===== src/rtl/hamming_pkg.sv =====
// Shared Hamming code helpers: check-bit count from data width, power-of-two
// test, codeword-position to data-index mapping, and the decode classification.
package hamming_pkg;

  typedef enum logic [1:0] {
    DEC_CLEAN  = 2'd0,
    DEC_CORR   = 2'd1,
    DEC_UNCORR = 2'd2
  } dec_class_e;

  // Smallest r with 2^r >= k + r + 1.
  function automatic int unsigned calc_r(input int unsigned k);
    int unsigned r;
    r = 0;
    for (int unsigned i = 1; i < 31; i++) begin
      if (r == 0 && (32'(1) << i) >= k + i + 1) r = i;
    end
    return r;
  endfunction

  function automatic logic is_pow2(input int unsigned x);
    return (x != 0) && ((x & (x - 1)) == 0);
  endfunction

  // Data index held at a non-power-of-two position (position 3 -> index 0).
  function automatic int unsigned pos_to_didx(input int unsigned pos);
    int unsigned np;
    np = 0;
    for (int unsigned b = 0; b < 31; b++) begin
      if ((32'(1) << b) <= pos) np = np + 1;
    end
    return pos - np - 1;
  endfunction

endpackage


===== src/rtl/hamming_syndrome.sv =====
// Combinational Hamming syndrome and overall parity.
//   code : codeword, bit i-1 is position i
//   s    : XOR of indices of all set positions 1..N
//   p    : XOR of all W bits
module hamming_syndrome #(
  parameter int unsigned R = 4,
  parameter int unsigned N = 15,
  parameter int unsigned W = 16
) (
  input  logic [W-1:0] code,
  output logic [R-1:0] s,
  output logic         p
);

  always_comb begin
    s = '0;
    for (int unsigned pos = 1; pos <= N; pos++) begin
      if (code[pos-1]) s = s ^ R'(pos);
    end
  end

  assign p = ^code;

endmodule


===== src/rtl/hamming_secded_dec_pipe.sv =====
// Two-stage pipelined Hamming SEC / SECDED decoder with error counters.
//   clk, rst                      : clock, synchronous active-high reset
//   in_valid/in_ready/in_code     : input codeword handshake
//   out_valid/out_ready/out_data  : decoded result handshake
//   out_corr/out_uncorr/out_pos   : classification, corrected position
//   correct_en                    : 0 = flag errors but pass raw data
//   cnt_clr/cnt_corr/cnt_uncorr   : saturating error counters
module hamming_secded_dec_pipe
  import hamming_pkg::*;
#(
  parameter  int unsigned K      = 11,
  parameter  int unsigned SECDED = 1,
  parameter  int unsigned CW     = 16,
  localparam int unsigned R      = calc_r(K),
  localparam int unsigned N      = K + R,
  localparam int unsigned W      = N + SECDED
) (
  input  logic          clk,
  input  logic          rst,
  input  logic          in_valid,
  output logic          in_ready,
  input  logic [W-1:0]  in_code,
  output logic          out_valid,
  input  logic          out_ready,
  output logic [K-1:0]  out_data,
  output logic          out_corr,
  output logic          out_uncorr,
  output logic [R-1:0]  out_pos,
  input  logic          correct_en,
  input  logic          cnt_clr,
  output logic [CW-1:0] cnt_corr,
  output logic [CW-1:0] cnt_uncorr
);

  // Whole pipeline advances together unless the output is blocked.
  logic adv;
  assign adv      = !(out_valid && !out_ready);
  assign in_ready = adv;

  logic [R-1:0] syn_s;
  logic         syn_p;

  hamming_syndrome #(.R(R), .N(N), .W(W)) u_syn (
    .code (in_code),
    .s    (syn_s),
    .p    (syn_p)
  );

  // Stage 1: syndrome, parity, raw positions 1..N and the correction enable.
  logic         s1_valid;
  logic [N-1:0] s1_code;
  logic [R-1:0] s1_s;
  logic         s1_p;
  logic         s1_cen;

  always_ff @(posedge clk) begin
    if (rst) begin
      s1_valid <= 1'b0;
      s1_code  <= '0;
      s1_s     <= '0;
      s1_p     <= 1'b0;
      s1_cen   <= 1'b0;
    end else if (adv) begin
      s1_valid <= in_valid;
      if (in_valid) begin
        s1_code <= in_code[N-1:0];
        s1_s    <= syn_s;
        s1_p    <= syn_p;
        s1_cen  <= correct_en;
      end
    end
  end

  // Classification and correction of the stage-1 word.
  dec_class_e   cls;
  logic         s_in_range;
  logic         fix;
  logic [K-1:0] dec_data;
  logic [R-1:0] dec_pos;

  always_comb begin
    cls        = DEC_CLEAN;
    s_in_range = (32'(s1_s) <= N);
    if (SECDED != 0) begin
      if (s1_s == '0 && !s1_p)     cls = DEC_CLEAN;
      else if (s1_p && s_in_range) cls = DEC_CORR;
      else                         cls = DEC_UNCORR;
    end else begin
      if (s1_s == '0)      cls = DEC_CLEAN;
      else if (s_in_range) cls = DEC_CORR;
      else                 cls = DEC_UNCORR;
    end
    // s is 0 for an overall-parity hit, so out_pos reports 0 there.
    dec_pos = (cls == DEC_CORR) ? s1_s : '0;
    fix     = (cls == DEC_CORR) && s1_cen;
    dec_data = '0;
    for (int unsigned pos = 1; pos <= N; pos++) begin
      if (!is_pow2(pos)) begin
        dec_data[pos_to_didx(pos)] = s1_code[pos-1] ^ (fix && (s1_s == R'(pos)));
      end
    end
  end

  // Stage 2: registered result, held while the consumer stalls.
  always_ff @(posedge clk) begin
    if (rst) begin
      out_valid  <= 1'b0;
      out_data   <= '0;
      out_corr   <= 1'b0;
      out_uncorr <= 1'b0;
      out_pos    <= '0;
    end else if (adv) begin
      out_valid <= s1_valid;
      if (s1_valid) begin
        out_data   <= dec_data;
        out_corr   <= (cls == DEC_CORR);
        out_uncorr <= (cls == DEC_UNCORR);
        out_pos    <= dec_pos;
      end
    end
  end

  // Saturating counters on output transfers; clear wins over increment.
  logic xfer;
  assign xfer = out_valid && out_ready;

  always_ff @(posedge clk) begin
    if (rst || cnt_clr) begin
      cnt_corr   <= '0;
      cnt_uncorr <= '0;
    end else if (xfer) begin
      if (out_corr && cnt_corr != '1)     cnt_corr   <= cnt_corr + CW'(1);
      if (out_uncorr && cnt_uncorr != '1) cnt_uncorr <= cnt_uncorr + CW'(1);
    end
  end

endmodule


===== config.mk =====
export PLATFORM = asap7
export DESIGN_NAME = hamming_secded_dec_pipe
export DESIGN_NICKNAME = d
export VERILOG_FILES = /design/src/rtl/hamming_pkg.sv /design/src/rtl/hamming_syndrome.sv /design/src/rtl/hamming_secded_dec_pipe.sv
export SDC_FILE = /design/constraint.sdc
export NUM_CORES = 1
export LEC_CHECK = 0
export BUFFER_PORTS_ARGS = -buffer_cell BUFx4_ASAP7_75t_R
export CORE_MARGIN = 3
export CORE_UTILIZATION = 50
export CORNER = BC
export DETAILED_ROUTE_END_ITERATION = 7
export PLACE_DENSITY = 0.77
export SLEW_MARGIN = 40
export SYNTH_ARGS = -nofsm -noshare
export SYNTH_HDL_FRONTEND = slang
export SYNTH_SLANG_ARGS = --single-unit

===== constraint.sdc =====
# times in ps, capacitances in fF
create_clock -name clk -period 274 [get_ports clk]
set_input_delay 54.8 -clock clk [delete_from_list [all_inputs] [get_ports clk]]
set_output_delay 54.8 -clock clk [all_outputs]
set_load 1 [all_outputs]

==> results of run 1 <==
## layout by cell type (no fill, tap or decap)
| master | n |
|---|---|
| INVx5 | 1 |
| BUFx3 | 4 |
| BUFx4 | 72 |
| XOR2x2 | 9 |
| AND3x1 | 23 |
| AND4x1 | 1 |
| BUFx24 | 2 |
| OR5x1 | 5 |
| BUFx6f | 1 |
| OR4x1 | 8 |
| OR4x2 | 2 |
| NOR3x1 | 1 |
| INVx1 | 61 |
| XNOR2x2 | 40 |
| OA21x2 | 8 |
| OR3x1 | 18 |
| NAND2x1 | 32 |
| BUFx4f | 1 |
| OR2x2 | 6 |
| AND5x1 | 1 |
| OR3x2 | 2 |
| NOR2x1 | 14 |
| BUFx2 | 9 |
| INVx3 | 1 |
| AOI211x1 | 1 |
| DFFHQNx1 | 68 |
| NAND3x1 | 1 |
| AOI21x1 | 2 |
| BUFx12 | 2 |
| OAI21x1 | 13 |
| AND2x2 | 11 |
| AO21x1 | 7 |
| OA211x2 | 31 |
## sequential cells by signal, summed over array words and instances (netlist names), 4 cells and up
name / cells
out_pos: 4
s1_s: 4
out_data: 11
cnt_uncorr: 16
s1_code: 11
cnt_corr: 16
## final cells by class
type                            count  share of cell area
Multi-Input combinational cell    236              0.4310
Clock buffer                       14             0.03464
Sequential cell                    68              0.3249
Tap cell                           72             0.03440
Timing Repair Buffer               77              0.1285
Inverter                           61             0.04372
Clock inverter                      2            0.002867
## through the flow
step                      setup slack (ps)  utilization  std cells  hold WS [ps]
after floorplan                      40.91            -        382         40.65
after global placement               40.46       0.6082        514         44.35
after detailed placement             36.76       0.6082        514         44.12
after CTS                            42.59       0.6319        530         24.45
after global routing                 33.50       0.6319        530         22.87
final                                42.30       0.6319        530         26.53
## power groups by stage
| stage | Sequential (uW) | Combinational [uW] | Clock [uW] |
|---|---|---|---|
| floorplan | 422 | 136 | 0 |
| global placement | 428 | 163 | 0 |
| detailed placement | 428 | 164 | 0 |
| CTS | 413 | 164 | 349 |
| global route | 415 | 171 | 361 |
| finish | 413 | 164 | 346 |
## worst max path at each step
| stage | start | end | slack [ps] |
|---|---|---|---|
| after floorplan | cnt_uncorr[7] | cnt_uncorr[14] | 41 |
| after detailed placement | out_ready | cnt_corr[14] | 37 |
| after global routing | out_valid | in_ready | 34 |
| after global placement | out_ready | cnt_corr[14] | 40 |
| after CTS | out_valid | in_ready | 43 |
| final | cnt_uncorr[5] | cnt_uncorr[14] | 42 |
## routing by layer
| metal | vias to the layer above | global-route usage | wire length [um] |
|---|---|---|---|
| M4 | 43 | 0.02595 | 105 |
| M6 | 0 | 0 | 0 |
| M3 | 174 | 0.08580 | 450 |
| M7 | - | 0 | 0 |
| M1 | 1392 | - | - |
| M2 | 1739 | 0.09645 | 398 |
| M5 | 0 | 0.01797 | 43 |
## kinds of logic (layout without fill, tap and decap cells)
logic type             Yosys count  after routing  synth area share
flip-flops                      68             68            0.3960
AO/OA/AOI/OAI                   62             62            0.1392
buffers and inverters           78            154           0.07863
XOR/XNOR                        49             49            0.1570
AND/OR/NAND/NOR                125            125            0.2292
==> metrics.md, run 1 <==
| Metric | Value |
|---|---|
| GPL Wtd Cong | `0.5157` |
| Number of DRC markers in iteration 0 | `74` |
| Slowest CP cell | `DFFHQNx1` |
| Number of diodes | `0` |
| Post-synth top flop | `DFFHQNx1` |
| Port bufs | `72` |
| FILL cells | `522` |
| Setup crit end kind | `flop` |
| DP Area | `58.74 sq um` |
| Layout cell share with drive strength beyond 1 | `0.4410` |
| Maximum VDD drop | `6141 uV` |
| Worst Path Required | `312 ps` |
| Routed WL | `998 um` |
| Synth Area per Inst | `0.1311 sq um` |
| CTS H-tree depth | `3` |
| Storage element area | `19.83 sq um` |
| Largest net degree at the start of global routing | `29` |
| Critical Path, Cell by Cell | `OR5x1, OR3x1, OR5x1, OR5x1, NAND2x1, OA211x2` |
| Clk_skew | `4.426 ps` |
| Hold Buf Count CTS | `0` |
| Cts bufs inserted | `9` |
| Max-cap violations | `0` |
| Final ANT Viol Nets | `0` |
| Clock tree buffer depth | `2` |
| Top delay family on crit path | `simple AND/OR/NAND/NOR gates` |
| GRT Overall Usage | `0.04626` |
| Final-report setup violation count | `0` |
| Vias in the first global route | `3096` |
| Clock power share | `0.375` |
| RR Startpoint | `cnt_uncorr[5]` |
| Worst-skew pair later-pin latency | `47 ps` |
| R2r setup slk | `42 ps` |
| Register bit total from synthesis | `68` |
| Worst relative slew slack | `0.6470` |
| Synth warn | `1` |
| DR vias/cell | `6.317` |
| CTS resizes | `0` |
| Synthesized area | `50.07 sq um` |
| First-pass GRT wire length | `1.554 mm` |
| P&R area growth vs syn | `21.90%` |
| Final Critical Period | `231.7 ps` |
| CTS clk-pin slew, worst paths | `27 ps` |
| Final TNS setup | `0 ps` |
| Top cells by count, synth | `DFFHQNx1, INVx1, XNOR2x2` |
| Die Width | `16.01 um` |
| Die span in y | `16.01 um` |
| Reg power frac | `0.447` |
| Critical path startpoint category | `flop` |
| Worst Hold Depth | `2` |
| Die area | `256.2 sq um` |
| Seq/Total Area, Yosys | `0.3960` |
| Post-Syn Nets | `404` |
| Final Net Count | `475` |
| Wire per inst | `1.883 um` |
| Status | `finished, final reports clean` |
| Multi-input logic area | `26.30 sq um` |
| Worst Hold Class | `in -> reg` |
| IO Count | `73` |
| Root buffer cell | `BUFx2` |
| Buffers and inverters on the worst path | `0` |
| Leakage | `0.04111 uW` |
| Net Sw Frac | `0.2400` |
| CTS tree | `built` |
| Initial Utilization | `0.5184` |
| Worst-path fanout max | `5` |
| Count leader, synth | `DFFHQNx1` |
| Most used cell along the critical path | `OR5x1` |
| F_max | `4.316 GHz` |
| Hold EP | `out_valid` |
| 1st-pass router iterations | `4` |
| Hold Crit Start | `rst` |
| Top post-synthesis cells by area | `DFFHQNx1, XNOR2x2, OA211x2` |
| NetSw | `221.5 uW` |
| RSZ-0062 raised after global routing | `no` |
| Via count | `3348` |
| Core Area | `96.58 sq um` |
| Final Cell Area | `61.03 sq um` |
| Slew Limit Fails | `0` |
| Arrival time worst endpoint | `270 ps` |
| Worst slew pin tran | `113.0 ps` |
| Design Power | `923.2 uW` |
| Clk sinks | `68` |
| Hpwl dp | `807 um` |
| Final Cycle Share | `0.8456` |
| Top cell type by total area after synthesis | `DFFHQNx1` |
| WP depth | `6` |
| Synth unique cells | `26` |
| Post-CTS setup buffers | `0` |
| Synth top area share | `0.3960` |
| Final hold vios | `0` |
| Reg2reg end | `cnt_uncorr[14]` |
| Gate count after technology mapping | `382` |
| Pwr/cell area | `15130 mW/mm^2` |
| Gr ovfl total | `0` |
| Crit path largest cell delay | `51 ps` |
| P_int | `701.6 uW` |
| Row count | `36` |
| DRC errors left | `0` |
| Reg2Reg Depth | `6` |
| Logic gate share of total power | `0.177` |
| CP Class | `reg -> reg` |
| FFs w/ async S/R, synth | `0` |
No activity file was read; power rests on OpenSTA's default activity.
==> run 2: changes to the inputs <==
clock period = 230 ps   (was 274 ps; I/O delays follow)
==> metrics.md, run 2 (synthesized netlist as in run 1, its figures left out) <==
| Metric | Value |
|---|---|
| Max Used Layer | `M5` |
| Worst slew pin tran | `108.5 ps` |
| Final-report setup violation count | `0` |
| Cts bufs inserted | `9` |
| Commonest non-fill, non-tap cell in the layout | `BUFx4` |
| Vias in the first global route | `3364` |
| Final core occ | `0.6458` |
| Commonest cells after routing, fill and taps aside | `BUFx4, DFFHQNx1, INVx1` |
| GPL Wtd Cong | `0.5159` |
| Clk sinks | `68` |
| PnR worst setup slack | `9.007 ps` |
| Pwr/cell area | `15280 mW/mm^2` |
| Number of DRC markers in iteration 0 | `97` |
| Final Cell Area | `62.37 sq um` |
| Final hold vios | `0` |
| Design Power | `953.0 uW` |
| Core Area | `96.58 sq um` |
| Worst-skew pair later-pin latency | `45 ps` |
| Max-cap violations | `0` |
| Final Critical Period | `221.0 ps` |
| Via count | `3454` |
| Row count | `36` |
| Clk_skew | `3.075 ps` |
| Setup crit end kind | `flop` |
| Final std cells w/o fill | `555` |
| Root buffer cell | `BUFx2` |
| Worst relative slew slack | `0.6608` |
| Slew Limit Fails | `0` |
| CTS tree | `built` |
| DRC errors left | `0` |
| P&R area growth vs syn | `24.58%` |
| Layout cell share with drive strength beyond 1 | `0.4700` |
| Gr ovfl total | `0` |
| Critical path startpoint category | `flop` |
| Final ANT Viol Nets | `0` |
| CTS H-tree depth | `3` |
| Leakage | `0.04397 uW` |
| Maximum VDD drop | `5165 uV` |
| Routed WL | `1.013 mm` |
| Hold Buf Count CTS | `0` |
| 1st-pass router iterations | `3` |
| Die span in y | `16.01 um` |
| Status | `finished, final reports clean` |
| Die area | `256.2 sq um` |
| Worst Path Required | `270 ps` |
| IO Count | `73` |
| Worst-path fanout max | `6` |
| Arrival time worst endpoint | `261 ps` |
| M4 wire len | `99 um` |
| First-pass GRT wire length | `1.620 mm` |
| CP Class | `reg -> reg` |
| M2 wire length | `394 um` |
| M3 WL post-DR | `482 um` |
| Die Width | `16.01 um` |
| Initial Utilization | `0.5184` |
| DR vias/cell | `6.223` |
| Final Cycle Share | `0.9608` |
| Number of diodes | `0` |
| Largest net degree at the start of global routing | `33` |
| Biggest regs | `cnt_corr: 16 flops, cnt_uncorr: 16 flops` |
| F_max | `4.525 GHz` |
| RSZ-0062 raised after global routing | `no` |
| Placed Instances | `538` |
| GRT Overall Usage | `0.04834` |
| Port bufs | `72` |
| Final Net Count | `500` |
| Wire per inst | `1.825 um` |
| CTS clk-pin slew, worst paths | `24 ps` |
| Worst Hold Class | `in -> reg` |
| Place WS | `6.129 ps` |
| Clock tree buffer depth | `2` |
| DP Area | `60.90 sq um` |
| Hpwl dp | `847.4 um` |
run 2: cell types whose count changed in the layout (fill, tap and decap cells not counted):
cell | previous run | this run
BUFx2 | 9 | 11
BUFx3 | 4 | 28
INVx5 | 1 | 0
BUFx24 | 2 | 0
BUFx6f | 1 | 2
INVx3 | 1 | 0
BUFx4f | 1 | 5
BUFx12 | 2 | 0
run 2: path summary, 6_finish.rpt:
check	slack, ps	depth (start not counted)	from	end
setup / recovery	9	6	cnt_corr[3]	cnt_corr[14]
hold / removal	18	2	rst	out_uncorr
setup reg to reg	9	6	cnt_corr[3]	cnt_corr[14]
hold reg to reg	44	1	s1_valid	out_valid
run 2: per-layer routing:
metal  vias to the layer above  track usage
M6                           0            0
M1                        1442            -
M2                        1789      0.09771
M3                         181      0.09593
M7                           -            0
M5                           0      0.01660
M4                          42      0.02445
run 2: area by class of cell:
type / count / area (sq um)
fill: 486 / 34.20
multi-input combinational: 236 / 26.30
sequential: 68 / 19.83
timing repair buffer: 102 / 10.09
inverter: 61 / 2.668
tap: 72 / 2.100
clock buffer: 16 / 1.385
run 2: critical path: stages, from the launching register on:
cell,delay [ps]
DFFHQNx1,46
OR4x1,39
OR2x2,22
OR4x1,38
OR3x1,31
XNOR2x2,24
AND2x2,14
run 2: power breakdown:
group,switching (uW),internal (uW)
sequential,23.2,469
clock,150,115
combinational,70.4,126
total,244,709
run 2: repair_timing:
| action | CTS | global route |
|---|---|---|
| resized for setup | 0 | 0 |
| setup endpoints to repair | 0 | 1 |
| setup buffers | 0 | 1 |
run 2: metrics by stage:
| step | TNS (ps) | hold WS [ps] |
|---|---|---|
| after global placement | 0 | 45.03 |
| after CTS | 0 | 16.60 |
| after detailed placement | 0 | 45.06 |
| after global routing | 0 | 16.01 |
| after floorplan | -3.089 | 40.65 |
| final | 0 | 18.37 |
==> run 3: changes to the inputs <==
CORE_UTILIZATION = 35   (was 50)
PLACE_DENSITY = 0.59   (was 0.77)
SKIP_CTS_REPAIR_TIMING = 1   (was default)
==> metrics.md, run 3 (synthesized netlist as in run 1, its figures left out) <==
| Metric | Value |
|---|---|
| Status | `finished, final reports clean` |
| Die Width | `17.96 um` |
| Die area | `322.6 sq um` |
| F_max | `4.535 GHz` |
| Final Critical Period | `220.5 ps` |
| Worst Hold Class | `in -> reg` |
| Worst-skew pair later-pin latency | `47 ps` |
| Routed WL | `1.051 mm` |
| Gr ovfl total | `0` |
| M2 wire length | `416 um` |
| Arrival time worst endpoint | `262 ps` |
| CTS tree | `built` |
| Worst Path Required | `271 ps` |
| M3 WL post-DR | `477 um` |
| R2r setup slk | `9 ps` |
| Setup crit end kind | `flop` |
| Row count | `43` |
| Number of diodes | `0` |
| Final core occ | `0.4574` |
| Via count | `3415` |
| Port bufs | `72` |
| CTS H-tree depth | `3` |
| Slew Limit Fails | `0` |
| DR vias/cell | `6.023` |
| Commonest cells after routing, fill and taps aside | `BUFx4, DFFHQNx1, INVx1` |
| M4 wire len | `111 um` |
| CP Class | `reg -> reg` |
| Final Net Count | `498` |
| Number of DRC markers in iteration 0 | `15` |
| Wire per inst | `1.854 um` |
| PnR worst setup slack | `9.479 ps` |
| Worst slew pin tran | `111.8 ps` |
| GRT Overall Usage | `0.03954` |
| Worst-path fanout max | `8` |
| First-pass GRT wire length | `1.610 mm` |
| DRC errors left | `0` |
| RSZ-0062 raised after global routing | `no` |
| IO Count | `73` |
| Place WS | `2.735 ps` |
| Worst relative slew slack | `0.6507` |
| FILL cells | `729` |
| P&R area growth vs syn | `26.59%` |
| Critical path startpoint category | `flop` |
| Initial Utilization | `0.3614` |
| CTS clk-pin slew, worst paths | `17 ps` |
| Cts bufs inserted | `9` |
| Commonest non-fill, non-tap cell in the layout | `BUFx4` |
| 1st-pass router iterations | `4` |
| Pwr/cell area | `17130 mW/mm^2` |
| Clk_skew | `2.936 ps` |
| Maximum VDD drop | `5243 uV` |
| Biggest regs | `cnt_corr: 16 flops, cnt_uncorr: 16 flops` |
| Clk sinks | `68` |
| Leakage | `0.04455 uW` |
| Vias in the first global route | `3217` |
| Clock tree buffer depth | `2` |
| Hpwl dp | `851.6 um` |
| Final-report setup violation count | `0` |
| Final Cycle Share | `0.9588` |
| Root buffer cell | `BUFx4` |
| Max-cap violations | `0` |
| Die span in y | `17.96 um` |
| Largest net degree at the start of global routing | `33` |
| Final hold vios | `0` |
| Layout cell share with drive strength beyond 1 | `0.4678` |
| Final ANT Viol Nets | `0` |
| Core Area | `138.6 sq um` |
| GPL Wtd Cong | `0.5173` |
run 3: changes by cell type in the layout (fill, tap and decap cells not counted):
cell    before  now
BUFx2       11    0
BUFx4       72   81
BUFx12       0    4
BUFx4f       5    2
BUFx3       28   26
INVx3        0    1
run 3: report_power, final:
part           total [uW]  switching (uW)  internal (uW)
Combinational         196            70.5            126
Clock                 395             163            233
Sequential            494            23.0            471
Total                1090             256            829
run 3: stage by stage:
| step | TNS [ps] | total power (uW) | hold WS, ps | instance area, sq um | instances |
|---|---|---|---|---|---|
| final | 0 | 1086 | 18.24 | 63.38 | 567 |
| after global routing | 0 | 1116 | 16.14 | 63.38 | 567 |
| after CTS | 0 | 1093 | 16.52 | 63.38 | 567 |
| after detailed placement | 0 | 707.0 | 44.02 | 61.22 | 551 |
| after global placement | 0 | 706.8 | 43.51 | 61.22 | 551 |
| after floorplan | -3.089 | 664.7 | 40.65 | 50.07 | 382 |
run 3: routing by layer:
| layer | share of wire | vias up | global-route usage |
|---|---|---|---|
| M1 | - | 1438 | - |
| M6 | 0 | 0 | 0 |
| M7 | 0 | - | 0 |
| M2 | 0.40 | 1781 | 0.08045 |
| M4 | 0.11 | 51 | 0.02228 |
| M5 | 0.043 | 0 | 0.01751 |
| M3 | 0.45 | 145 | 0.07372 |
run 3: final timing paths:
check | startpoint | endpoint | cells past startpoint
worst min-delay path | rst | out_valid | 2
worst max register to register | cnt_corr[4] | cnt_corr[14] | 6
worst max-delay path | cnt_corr[4] | cnt_corr[14] | 6
worst min register to register | s1_valid | out_valid | 1
run 3: cell type report:
class                      count  area, sq um  share of cell area
tap                           86        2.508             0.03957
clock inverter                 1      0.07290            0.001150
clock buffer                  15        2.085             0.03290
sequential                    68        19.83              0.3129
inverter                      61        2.668             0.04210
multi-input combinational    236        26.30              0.4150
timing repair buffer         100        9.914              0.1564
run 3: critical path: stages (launching register included):
cell and delay, ps:
DFFHQNx1 49, OR4x1 33, OR2x2 21, OR4x1 42, OR3x1 32, XNOR2x2 23, AND2x2 14
